<file path="config.mk">
export PLATFORM = ihp-sg13g2
export DESIGN_NAME = l2_port_arbiter
export DESIGN_NICKNAME = d
export VERILOG_FILES = /design/src/rtl/l2_port_arbiter.sv
export SDC_FILE = /design/constraint.sdc
export NUM_CORES = 1
export LEC_CHECK = 0
export ABC_AREA = 1
export BUFFER_PORTS_ARGS = -buffer_cell sg13g2_buf_2
export CORE_MARGIN = 24
export CORE_UTILIZATION = 45
export DETAILED_ROUTE_END_ITERATION = 6
export PLACE_DENSITY = 0.77
export RECOVER_POWER = 100
export SLEW_MARGIN = 0
export SYNTH_ARGS = -nofsm -noshare
export SYNTH_HDL_FRONTEND = slang
export SYNTH_SLANG_ARGS = --single-unit
export TNS_END_PERCENT = 30
</file>
<file path="constraint.sdc">
create_clock -name clk -period 3.47 [get_ports clk]
set_clock_uncertainty 0.15 [all_clocks]
set_input_delay 0.694 -clock clk [delete_from_list [all_inputs] [get_ports clk]]
set_output_delay 0.694 -clock clk [all_outputs]
set_load 0.03 [all_outputs]
</file>
<file path="src/rtl/l2_port_arbiter.sv">
// ---------------------------------------------------------------------------
// l2_port_arbiter
//
// Two-requester front end for one single-port 64-bit L2 SRAM slice. The L1
// instruction side issues reads and the L1 data side issues reads or writes.
// A round-robin arbiter picks one request in IDLE. The access then runs
// IDLE -> ACCESS -> WAIT -> IDLE, and the winner gets a one-cycle registered
// response pulse three cycles after its handshake.
//
// Parameters
//   L2_SLICE_SIZE  slice size in bytes (power of two). Any address >= this
//                  is out of range: the SRAM is never enabled for it and the
//                  response comes back with err=1 and data=0.
//   CNT_W          width of the performance counters (they wrap).
//
// Ports
//   clk, rst                 clock, synchronous active-high reset
//   i_req_*                  instruction read request (valid/ready/addr)
//   i_rsp_*                  instruction response pulse, error, read data
//   d_req_*                  data request (valid/ready/we/addr/wdata/wstrb)
//   d_rsp_*                  data response pulse (also the write ack), error,
//                            read data (0 for writes)
//   sram_en/read/wstrb/addr/wdata, sram_rdata
//                            SRAM macro interface. Read data is valid in the
//                            cycle after the enable edge.
//   perf_i_grants, perf_d_grants, perf_conflicts
//                            grant counts per side, and the number of IDLE
//                            cycles in which both sides were requesting
// ---------------------------------------------------------------------------
module l2_port_arbiter #(
  parameter int unsigned L2_SLICE_SIZE = 262144,
  parameter int unsigned CNT_W         = 32
) (
  input  logic             clk,
  input  logic             rst,

  input  logic             i_req_valid,
  output logic             i_req_ready,
  input  logic [31:0]      i_req_addr,
  output logic             i_rsp_valid,
  output logic             i_rsp_err,
  output logic [63:0]      i_rsp_data,

  input  logic             d_req_valid,
  output logic             d_req_ready,
  input  logic             d_req_we,
  input  logic [31:0]      d_req_addr,
  input  logic [63:0]      d_req_wdata,
  input  logic [7:0]       d_req_wstrb,
  output logic             d_rsp_valid,
  output logic             d_rsp_err,
  output logic [63:0]      d_rsp_data,

  output logic             sram_en,
  output logic             sram_read,
  output logic [7:0]       sram_wstrb,
  output logic [31:0]      sram_addr,
  output logic [63:0]      sram_wdata,
  input  logic [63:0]      sram_rdata,

  output logic [CNT_W-1:0] perf_i_grants,
  output logic [CNT_W-1:0] perf_d_grants,
  output logic [CNT_W-1:0] perf_conflicts
);

  localparam logic [31:0] SLICE_BYTES = 32'(L2_SLICE_SIZE);

  typedef enum logic [1:0] {
    IDLE,
    ACCESS,
    WAIT
  } state_t;

  state_t state;

  // Round-robin pointer: 1 means the data side wins the next conflict.
  logic prio_d;

  // Per-access latches held from the handshake until the response.
  logic lat_d;     // winner was the data side
  logic lat_we;    // access is a write
  logic lat_err;   // address out of range

  logic        grant_i;
  logic        grant_d;
  logic [31:0] sel_addr;
  logic        sel_we;
  logic        sel_err;

  // NOTE: every signal assigned in always_comb gets a default at the top of
  // the block, so no path leaves one unassigned and no latch is inferred.
  always_comb begin
    grant_i = 1'b0;
    grant_d = 1'b0;
    if (!rst && state == IDLE) begin
      if (i_req_valid && (!d_req_valid || !prio_d)) begin
        grant_i = 1'b1;
      end else if (d_req_valid) begin
        grant_d = 1'b1;
      end
    end
  end

  assign i_req_ready = grant_i;
  assign d_req_ready = grant_d;

  // Payload of whichever side wins this cycle. The instruction side only reads.
  assign sel_addr = grant_d ? d_req_addr : i_req_addr;
  assign sel_we   = grant_d & d_req_we;
  assign sel_err  = (sel_addr >= SLICE_BYTES);

  // NOTE: all state in this block uses non-blocking assignments, so every
  // register samples values from before the edge and no ordering race can
  // occur between the assignments.
  always_ff @(posedge clk) begin
    if (rst) begin
      state          <= IDLE;
      prio_d         <= 1'b0;
      lat_d          <= 1'b0;
      lat_we         <= 1'b0;
      lat_err        <= 1'b0;
      i_rsp_valid    <= 1'b0;
      i_rsp_err      <= 1'b0;
      i_rsp_data     <= '0;
      d_rsp_valid    <= 1'b0;
      d_rsp_err      <= 1'b0;
      d_rsp_data     <= '0;
      sram_en        <= 1'b0;
      sram_read      <= 1'b1;
      sram_wstrb     <= '0;
      sram_addr      <= '0;
      sram_wdata     <= '0;
      perf_i_grants  <= '0;
      perf_d_grants  <= '0;
      perf_conflicts <= '0;
    end else begin
      // Response strobes are single-cycle pulses unless WAIT sets them again.
      i_rsp_valid <= 1'b0;
      d_rsp_valid <= 1'b0;

      if (state == IDLE && i_req_valid && d_req_valid) begin
        perf_conflicts <= perf_conflicts + CNT_W'(1);
      end

      case (state)
        IDLE: begin
          if (grant_i || grant_d) begin
            lat_d   <= grant_d;
            lat_we  <= sel_we;
            lat_err <= sel_err;
            // The side granted now loses the next tie.
            prio_d  <= grant_i;
            if (grant_i) perf_i_grants <= perf_i_grants + CNT_W'(1);
            if (grant_d) perf_d_grants <= perf_d_grants + CNT_W'(1);
            // The SRAM command is registered here so it is stable for the
            // whole ACCESS cycle and the macro samples it at the ACCESS exit.
            sram_en    <= !sel_err;
            sram_read  <= !sel_we;
            sram_wstrb <= sel_we ? d_req_wstrb : 8'h00;
            sram_addr  <= {sel_addr[31:3], 3'b000};
            sram_wdata <= grant_d ? d_req_wdata : 64'h0;
            state      <= ACCESS;
          end
        end

        ACCESS: begin
          // sram_addr and sram_wdata keep their values; only the command drops.
          sram_en    <= 1'b0;
          sram_read  <= 1'b1;
          sram_wstrb <= 8'h00;
          state      <= WAIT;
        end

        WAIT: begin
          // sram_rdata is valid in this cycle; capture it into the response.
          if (lat_d) begin
            d_rsp_valid <= 1'b1;
            d_rsp_err   <= lat_err;
            d_rsp_data  <= (!lat_we && !lat_err) ? sram_rdata : 64'h0;
          end else begin
            i_rsp_valid <= 1'b1;
            i_rsp_err   <= lat_err;
            i_rsp_data  <= !lat_err ? sram_rdata : 64'h0;
          end
          state <= IDLE;
        end

        default: state <= IDLE;
      endcase
    end
  end

endmodule

</file>
==> reports/qor.yml, run 1 <==
run_status:
  status: "complete, no violations"
global_route:
  grt_pass1_vias: 14000
  globalRouteOverflowTotal: 0
  grt_start_max_net_pins: 9
  antenna_found_initial: 0
  wire_length_of_the_first_global_routing_pass_mm: 105
  grt.total_usage_pct: 10.7
floorplanning:
  initial_utilization_pct: 46.1
  fp.coreArea_mm2: 0.0580
  floorplan.die.height_um: 292
  chipWidth_um: 292
  nWellTaps: 0
  pin_count: 541
  num_rows: 63
  die-area_mm2: 0.0850
routing:
  first_pass_iters: 4
  average_via_count_per_standard_cell: 5.41
  detail_route.iter0.violations: 849
  routed-via-count: 13600
  post-route-drc-count: 0
  drt_wl_cell_um: 28.6
  drt_wl_total_mm: 72.1
  drtAntennaViolNets: 0
clock_network:
  clock_insertion_delay_at_the_later_pin_of_the_skew_report_ns: 0.32
  cts_repair_resize_count: 0
  clockRootBuffer: "sg13g2_buf_8"
  cts_inserted_buffers: 52
  cts-hold-fix-buffers: 0
  clock-sinks: 337
  tritoncts_clock_tree: "done"
  clk_path_buf_depth: 3
  htree_num_levels: 3
  cts_setup_buffers: 0
  worst_setup_hold_path_clk_slew_ns: 0.03
power_and_ir_drop:
  p_leak_nw: 1540
  max-vdd-ir-drop_uv: 4040
  p_per_area_mw_per_mm2: 266
synth:
  most_used_flip_flop_cell_after_synthesis: "sg13g2_dfrbpq_1"
  synth_cells: 1553
  synth_seq_cells: 337
  synth.cell_area_mm2: 0.0267
  netlist-cell-type-count: 29
  synth_top_cells_by_area: "sg13g2_dfrbpq_1, sg13g2_nor2_1, sg13g2_a21oi_1"
  synth_top_cell_area_share_pct: 61.9
  synth_area_per_cell_um2: 17.2
  synth_seq_area_share_pct: 61.9
  synth_area_leader_cell: "sg13g2_dfrbpq_1"
  yosysWarnings: 1
critical_path:
  critical_path_capture_point_type: "flip-flop"
  crit_required_ns: 3.50
  startpoint_type: "input port"
  critical_path_arrival_ns: 2.93
  crit_type: "in -> reg"
  critical_path_peak_fanout: 5
hold_path:
  hold_crit_path_type: "reg -> reg"
sta:
  rsz0062_at_grt: "false"
  final.setup.tns_ns: 0
  timing.slew.headroom_pct: 79.2
  max_clock_freq_ghz: 0.345
  hold_viol: 0
  drv_slew: 0
  final_worst_path_cycle_share_pct: 83.5
  worst-slew-pin-transition_ns: 0.522
  final-setup-viol-count: 0
  drv_fanout: 0
  min_period_ns: 2.90
  hold-worst-slack_ns: 0.137
place:
  gp_routability_congestion: 0.641
  dpl.hpwl_mm: 60.3
  port_buffers: 531
  placedInstanceArea_mm2: 0.0343
flow_run:
  max_cap_viol_count: 0
cells_and_area:
  nets: 2724
  final_instance_area_mm2: 0.0361
  synthToLayoutAreaGrowth_pct: 35.1
  leading_cell_type_in_the_layout_fill_and_taps_excluded: "sg13g2_buf_1"
  antenna_diode_count: 0
  number_of_filler_cells_placed_in_the_layout: 3124
  layout_common_cells: "sg13g2_buf_1, sg13g2_dfrbpq_1, sg13g2_tiehi"
  drive_gt1_share_pct: 10.4
[registers in the layout, summed over array words and instances (netlist names), 2 cells and up]
signal	flops
sram_wdata	64
sram_wstrb	8
sram_addr	29
perf_d_grants	32
perf_conflicts	32
i_rsp_data	64
d_rsp_data	64
perf_i_grants	32
state	2
[Yosys cell counts, types with 2 or more instances]
cell               n
sg13g2_nand2_2     3
sg13g2_nand2_1   113
sg13g2_nor3_1    109
sg13g2_nand2b_1   16
sg13g2_o21ai_1   141
sg13g2_a21o_1      2
sg13g2_and3_1      3
sg13g2_a221oi_1   10
sg13g2_inv_1      98
sg13g2_nor3_2      9
sg13g2_nor2_1    247
sg13g2_a22oi_1    69
sg13g2_nand3_1    43
sg13g2_nor2b_1    55
sg13g2_and2_1      7
sg13g2_buf_4       2
sg13g2_nor4_1      5
sg13g2_a21oi_1   144
sg13g2_buf_1     107
sg13g2_nand4_1    25
sg13g2_dfrbpq_1  337
[stage by stage]
| step | setup WS [ns] | util (%) | instances | power (mW) |
|---|---|---|---|---|
| 2_1_floorplan | 1.01 | - | 1891 | 5.95 |
| 3_3_place_gp | 0.599 | 59.1 | 2465 | 6.26 |
| 3_5_place_dp | 0.493 | 59.1 | 2465 | 6.27 |
| 4_1_cts | 0.833 | 63.3 | 2524 | 9.64 |
| 5_1_grt | 0.285 | 62.2 | 2524 | 9.83 |
| 6_report | 0.572 | 62.2 | 2524 | 9.59 |
[cell families after synthesis]
group | after synthesis | synth area share, %
buf+inv | 208 | 5.05
simple gates | 638 | 19.8
xor+xnor | 2 | 0.109
compound gates | 366 | 13.1
other cells | 2 | 0.0544
flops | 337 | 61.9
[worst max-delay path, cell delays in order]
cell	delay, ns
sg13g2_buf_1	0.10
sg13g2_nor3_1	0.21
sg13g2_nand2_1	0.25
sg13g2_nor3_2	0.20
sg13g2_nand4_1	0.25
sg13g2_nor3_2	0.17
sg13g2_nand4_1	0.19
sg13g2_nor3_1	0.25
sg13g2_nand3_1	0.20
sg13g2_nor3_2	0.18
sg13g2_nand2_2	0.09
sg13g2_nand2b_2	0.04
sg13g2_nor2b_1	0.09
[cell type report]
class | count | area [um2] | area share [%]
clock inverters | 1 | 5.44 | 0.0151
repair buffers | 683 | 5310 | 14.7
inverters | 99 | 539 | 1.49
clock buffers | 58 | 2430 | 6.75
tie cells | 340 | 2470 | 6.84
multi-input cells | 1006 | 8780 | 24.4
flip-flops and latches | 337 | 16500 | 45.8
[per-layer routing]
layer   share of wire [%]  global-route usage, %  vias up  wire (um)
Metal1                  -                      -     7122          -
Metal2                 50                   25.1     6284      36300
Metal3                 48                   18.4      237      34200
Metal5              0.022                      0        -         16
Metal4                2.1                 0.0807        2       1520
[where the power goes]
group | internal, mW | switching (mW) | total, mW
logic | 0.211 | 0.499 | 0.710
registers | 5.45 | 0.0528 | 5.51
clock network | 2.23 | 1.15 | 3.38
total | 7.89 | 1.70 | 9.59
[path summary, 6_finish.rpt]
path / startpoint / end / slack [ns] / cells past startpoint
hold reg to reg: d_rsp_data[47] / d_rsp_data[47] / 0.14 / 2
setup / recovery: rst / perf_d_grants[28] / 0.57 / 13
hold / removal: d_rsp_data[47] / d_rsp_data[47] / 0.14 / 2
setup reg to reg: state[0] / perf_conflicts[20] / 0.80 / 13
Power figures use the tool's default switching activity.
==> inputs of run 2 (changes only) <==
- ABC_AREA: 1 -> 0
- clock period: 3.47 -> 2.9 ns (I/O delays scaled with it)
==> reports/qor.yml, run 2 <==
synth:
  yosysWarnings: 1
  library_cell_with_the_highest_instance_count_after_synthesis: "sg13g2_dfrbpq_1"
  synth_seq_cells: 337
  synth_area_leader_cell: "sg13g2_dfrbpq_1"
  synth_top_cells_by_count: "sg13g2_dfrbpq_1, sg13g2_nand2_1, sg13g2_nor2_1, sg13g2_a21oi_1, sg13g2_nand3_1"
  synth_area_per_cell_um2: 17.9
  synth_top_cells_by_area: "sg13g2_dfrbpq_1, sg13g2_nand2_1, sg13g2_nor2_1"
  synth_seq_area_share_pct: 60.1
  synth.cell_area_mm2: 0.0275
  synth_cells: 1534
  synth_top_cell_area_share_pct: 60.1
  netlist-cell-type-count: 32
  most_used_flip_flop_cell_after_synthesis: "sg13g2_dfrbpq_1"
critical_path:
  crit_required_ns: 2.17
  worst_path_max_delay_cell: "sg13g2_nor3_1"
  worstPathCellList: "buf_1, or3_1, nor3_1, buf_1"
  critical_path.max_stage_delay_ns: 0.40
  critical_path_arrival_ns: 1.59
  critical_path_capture_point_type: "output pin"
  startpoint_type: "input port"
  crit_type: "in -> out"
  critical_path_peak_fanout: 7
  crit_path_frequent_cell: "sg13g2_buf_1"
routing:
  drt_wl_cell_um: 29.1
  average_via_count_per_standard_cell: 5.40
  post-route-drc-count: 0
  drt_wl_total_mm: 72.6
  drtAntennaViolNets: 0
  first_pass_iters: 5
  detail_route.iter0.violations: 749
  routed-via-count: 13500
clock_network:
  clock-sinks: 337
  clock_insertion_delay_at_the_later_pin_of_the_skew_report_ns: 0.33
  cts_setup_buffers: 0
  clk_path_buf_depth: 3
  cts_repair_resize_count: 0
  worst_setup_hold_path_clk_slew_ns: 0.03
  tritoncts_clock_tree: "done"
  clockRootBuffer: "sg13g2_buf_8"
  cts_inserted_buffers: 52
  cts-hold-fix-buffers: 0
  htree_num_levels: 3
floorplanning:
  floorplan.die.height_um: 295
  pin_count: 541
  fp.coreArea_mm2: 0.0597
  die-area_mm2: 0.0871
  nWellTaps: 0
  chipWidth_um: 295
  num_rows: 64
  initial_utilization_pct: 46.1
sta:
  worst_slack_ns: 0.581
  rsz0062_at_grt: "false"
  timing.slew.headroom_pct: 77.8
  min_period_ns: 2.32
  final_worst_path_cycle_share_pct: 80.0
  final.setup.tns_ns: 0
  worst-slew-pin-transition_ns: 0.558
  drv_fanout: 0
  hold_viol: 0
  max_clock_freq_ghz: 0.431
  final-setup-viol-count: 0
  drv_slew: 0
global_route:
  globalRouteOverflowTotal: 0
  grt_start_max_net_pins: 9
  grt.total_usage_pct: 10.5
  wire_length_of_the_first_global_routing_pass_mm: 104
  antenna_found_initial: 0
  grt_pass1_vias: 13900
power_and_ir_drop:
  p_leak_nw: 1600
  power_mw: 11.2
  max-vdd-ir-drop_uv: 9100
  p_per_area_mw_per_mm2: 305
place:
  port_buffers: 531
  gp_routability_congestion: 0.623
  dp_slack_ns: 0.479
  placedInstanceArea_mm2: 0.0349
  dpl.hpwl_mm: 60.8
cells_and_area:
  drive_gt1_share_pct: 10.3
  leading_cell_type_in_the_layout_fill_and_taps_excluded: "sg13g2_buf_1"
  final_instance_area_mm2: 0.0367
  synthToLayoutAreaGrowth_pct: 33.5
  largestRegisters: "d_rsp_data x64, i_rsp_data x64, sram_wdata x64"
  nets: 2694
  layout_common_cells: "sg13g2_buf_1, sg13g2_dfrbpq_1, sg13g2_tiehi"
  antenna_diode_count: 0
  finish.utilization_pct: 61.5
flow_run:
  max_cap_viol_count: 0
hold_path:
  hold_crit_path_type: "reg -> reg"
run_status:
  status: "complete, no violations"
-- run 2: cell types whose count changed after synthesis, sizes merged, moves of 34 or more --
cell   delta
nand2    +89
inv      -77
nand3    +60
nor2b    -47
xor2     +50
nor3     -93
or2      +34
o21ai    -87
nor2     -65
-- run 2: metrics by stage --
step / hold slack [ns] / instances
finish: 0.130 / 2494
global route: 0.146 / 2494
CTS: 0.132 / 2494
detailed placement: 0.125 / 2435
global placement: 0.120 / 2435
floorplan: 0.131 / 1872
-- run 2: worst paths after layout --
path | from | endpoint | slack (ns) | cells past startpoint
worst max-delay path | rst | i_req_ready | 0.58 | 4
worst max register to register | state[1] | perf_conflicts[25] | 0.85 | 6
worst min register to register | d_rsp_data[18] | d_rsp_data[18] | 0.13 | 2
worst min-delay path | d_rsp_data[18] | d_rsp_data[18] | 0.13 | 2
-- run 2: critical path, delay by kind of cell --
kind          cells  cell delay, ns
simple gates      2            0.59
buf+inv           2            0.41
-- run 2: metal layers --
layer   track usage (%)  wire length, um  vias up
Metal1                -                -     7092
Metal2             24.7            35900     6118
Metal3             17.9            35000      261
Metal4            0.189             1770        0
Metal5                0                0        -
-- run 2: cell type report --
cell class | instances | area [um2]
Timing Repair Buffer | 690 | 5360
Inverter | 22 | 120
Fill cell | 3261 | 23000
Clock buffer | 58 | 2430
Clock inverter | 1 | 5.44
Multi-Input combinational cell | 1046 | 9790
Tie cell | 340 | 2470
Sequential cell | 337 | 16500
-- run 2: logic make-up (layout without fill, tap and decap cells) --
logic type / Yosys count / after routing / synth area share, %
AND/OR/NAND/NOR: 672 / 672 / 20.8
other: 2 / 340 / 0.0528
multiplexers: 18 / 18 / 1.19
flip-flops: 337 / 337 / 60.1
XOR/XNOR: 69 / 69 / 3.64
buffers and inverters: 149 / 771 / 4.22
AO/OA/AOI/OAI: 287 / 287 / 10.1
-- run 2: report_power, final --
part	internal (mW)	switching, mW	total, mW
Clock	2.67	1.37	4.04
Sequential	6.44	0.0398	6.48
Combinational	0.206	0.453	0.660
==> inputs of run 3 (changes only) <==
- PLACE_DENSITY: 0.77 -> 0.8
- clock period: 2.9 -> 2 ns (I/O delays scaled with it)
==> reports/qor.yml, run 3 (synthesized netlist as in run 2, its figures left out) <==
power_and_ir_drop:
  p_per_area_mw_per_mm2: 439
  p_switching_mw: 2.74
  power_mw: 16.3
  clkPwrFrac_pct: 36.2
  power_switching_share_pct: 16.8
  power_report.internal_total_mw: 13.5
  p_leak_nw: 1610
  max-vdd-ir-drop_uv: 5760
  power_frac_seq_pct: 57.8
  p_comb_share_pct: 6.0
routing:
  routed-via-count: 13700
  detail_route.iter0.violations: 654
  post-route-drc-count: 0
  drt_wl_total_mm: 72.8
  drt_wl_cell_um: 28.8
  first_pass_iters: 4
  drtAntennaViolNets: 0
  metal4_wirelength_mm: 1.94
  routed-wl-metal3_mm: 34.6
  average_via_count_per_standard_cell: 5.43
  wl_metal2_mm: 36.3
global_route:
  use_metal4_pct: 0.323
  gr_peak_layer: "Metal2"
  use_metal2_pct: 24.7
  grt_start_max_net_pins: 9
  antenna_found_initial: 0
  wire_length_of_the_first_global_routing_pass_mm: 106
  grt_util_metal3_pct: 17.9
  grt.total_usage_pct: 10.6
  grt_pass1_vias: 14200
  globalRouteOverflowTotal: 0
floorplanning:
  floorplan.die.height_um: 295
  pin_count: 541
  num_rows: 64
  nWellTaps: 0
  chipWidth_um: 295
  fp.coreArea_mm2: 0.0597
  die-area_mm2: 0.0871
  initial_utilization_pct: 46.1
cells_and_area:
  leading_cell_type_in_the_layout_fill_and_taps_excluded: "sg13g2_buf_1"
  antenna_diode_count: 0
  synthToLayoutAreaGrowth_pct: 34.6
  nets: 2728
  largestRegisters: "d_rsp_data x64, i_rsp_data x64, sram_wdata x64"
  layout_common_cells: "sg13g2_buf_1, sg13g2_dfrbpq_1, sg13g2_tiehi"
  drive_gt1_share_pct: 10.6
sta:
  max_clock_freq_ghz: 0.540
  drv_fanout: 0
  final.setup.tns_ns: 0
  rsz0062_at_grt: "false"
  min_period_ns: 1.85
  final-setup-viol-count: 0
  drv_slew: 0
  timing.slew.headroom_pct: 84.3
  hold-worst-slack_ns: 0.116
  hold_viol: 0
  final_worst_path_cycle_share_pct: 92.6
  worst-slew-pin-transition_ns: 0.393
critical_path:
  startpoint_type: "flip-flop"
  critical_path_peak_fanout: 8
  critical_path_arrival_ns: 1.30
  crit_type: "reg -> out"
  crit_required_ns: 1.45
  critical_path_capture_point_type: "output pin"
clock_network:
  tritoncts_clock_tree: "done"
  cts_inserted_buffers: 52
  clk_path_buf_depth: 3
  worst_setup_hold_path_clk_slew_ns: 0.03
  cts_setup_buffers: 0
  cts-hold-fix-buffers: 0
  htree_num_levels: 3
  clockRootBuffer: "sg13g2_buf_8"
  clock-sinks: 337
  cts_repair_resize_count: 0
  clock_insertion_delay_at_the_later_pin_of_the_skew_report_ns: 0.32
place:
  port_buffers: 531
  dpl.hpwl_mm: 60.4
  gp_routability_congestion: 0.617
run_status:
  status: "complete, no violations"
hold_path:
  hold_crit_path_type: "in -> reg"
flow_run:
  max_cap_viol_count: 0
-- run 3: worst max-delay path: stages, from the launching register on --
cell             delay [ns]
sg13g2_dfrbpq_1        0.22
sg13g2_nor3_1          0.12
sg13g2_buf_1           0.12
sg13g2_and3_1          0.17
sg13g2_buf_8           0.11
sg13g2_buf_4           0.12
sg13g2_buf_2           0.13
-- run 3: path summary, 6_finish.rpt --
check                  from  slack [ns]        endpoint  depth (start not counted)
max reg2reg        state[1]        0.21  sram_wdata[18]                          9
min reg2reg   d_rsp_data[0]        0.13   d_rsp_data[0]                          2
min          d_req_wstrb[0]        0.12   sram_wstrb[0]                          3
max                state[1]        0.15     d_req_ready                          6
-- run 3: area by class of cell --
cell class                      count  area [um2]
Clock buffer                       58        2430
Clock inverter                      1        5.44
Fill cell                        3143       22700
Inverter                           22         120
Multi-Input combinational cell   1046        9800
Sequential cell                   337       16500
Tie cell                          340        2470
Timing Repair Buffer              724        5680
-- run 3: layer usage --
layer	up-vias	part of all wire, %
Metal3	270	47
Metal2	6262	50
Metal1	7183	-
Metal4	0	2.7
Metal5	-	0
-- run 3: metrics by stage --
| stage | cells | util, % | instance area [um2] | setup slack, ns |
|---|---|---|---|---|
| floorplan | 1872 | - | 29900 | 0.317 |
| global placement | 2469 | 59.1 | 35300 | 0.0600 |
| detailed placement | 2469 | 59.1 | 35300 | 0.0481 |
| CTS | 2528 | 63.2 | 37700 | 0.101 |
| global route | 2528 | 62.0 | 37000 | 0.0315 |
| finish | 2528 | 62.0 | 37000 | 0.147 |
-- run 3: power by group through the flow --
stage | combinational (mW) | sequential (mW) | clock, mW
6_report | 0.983 | 9.40 | 5.88
4_1_cts | 1.01 | 9.40 | 5.94
3_5_place_dp | 1.00 | 9.48 | 0
2_1_floorplan | 0.409 | 9.60 | 0
5_1_grt | 1.08 | 9.41 | 6.18
3_3_place_gp | 0.983 | 9.47 | 0
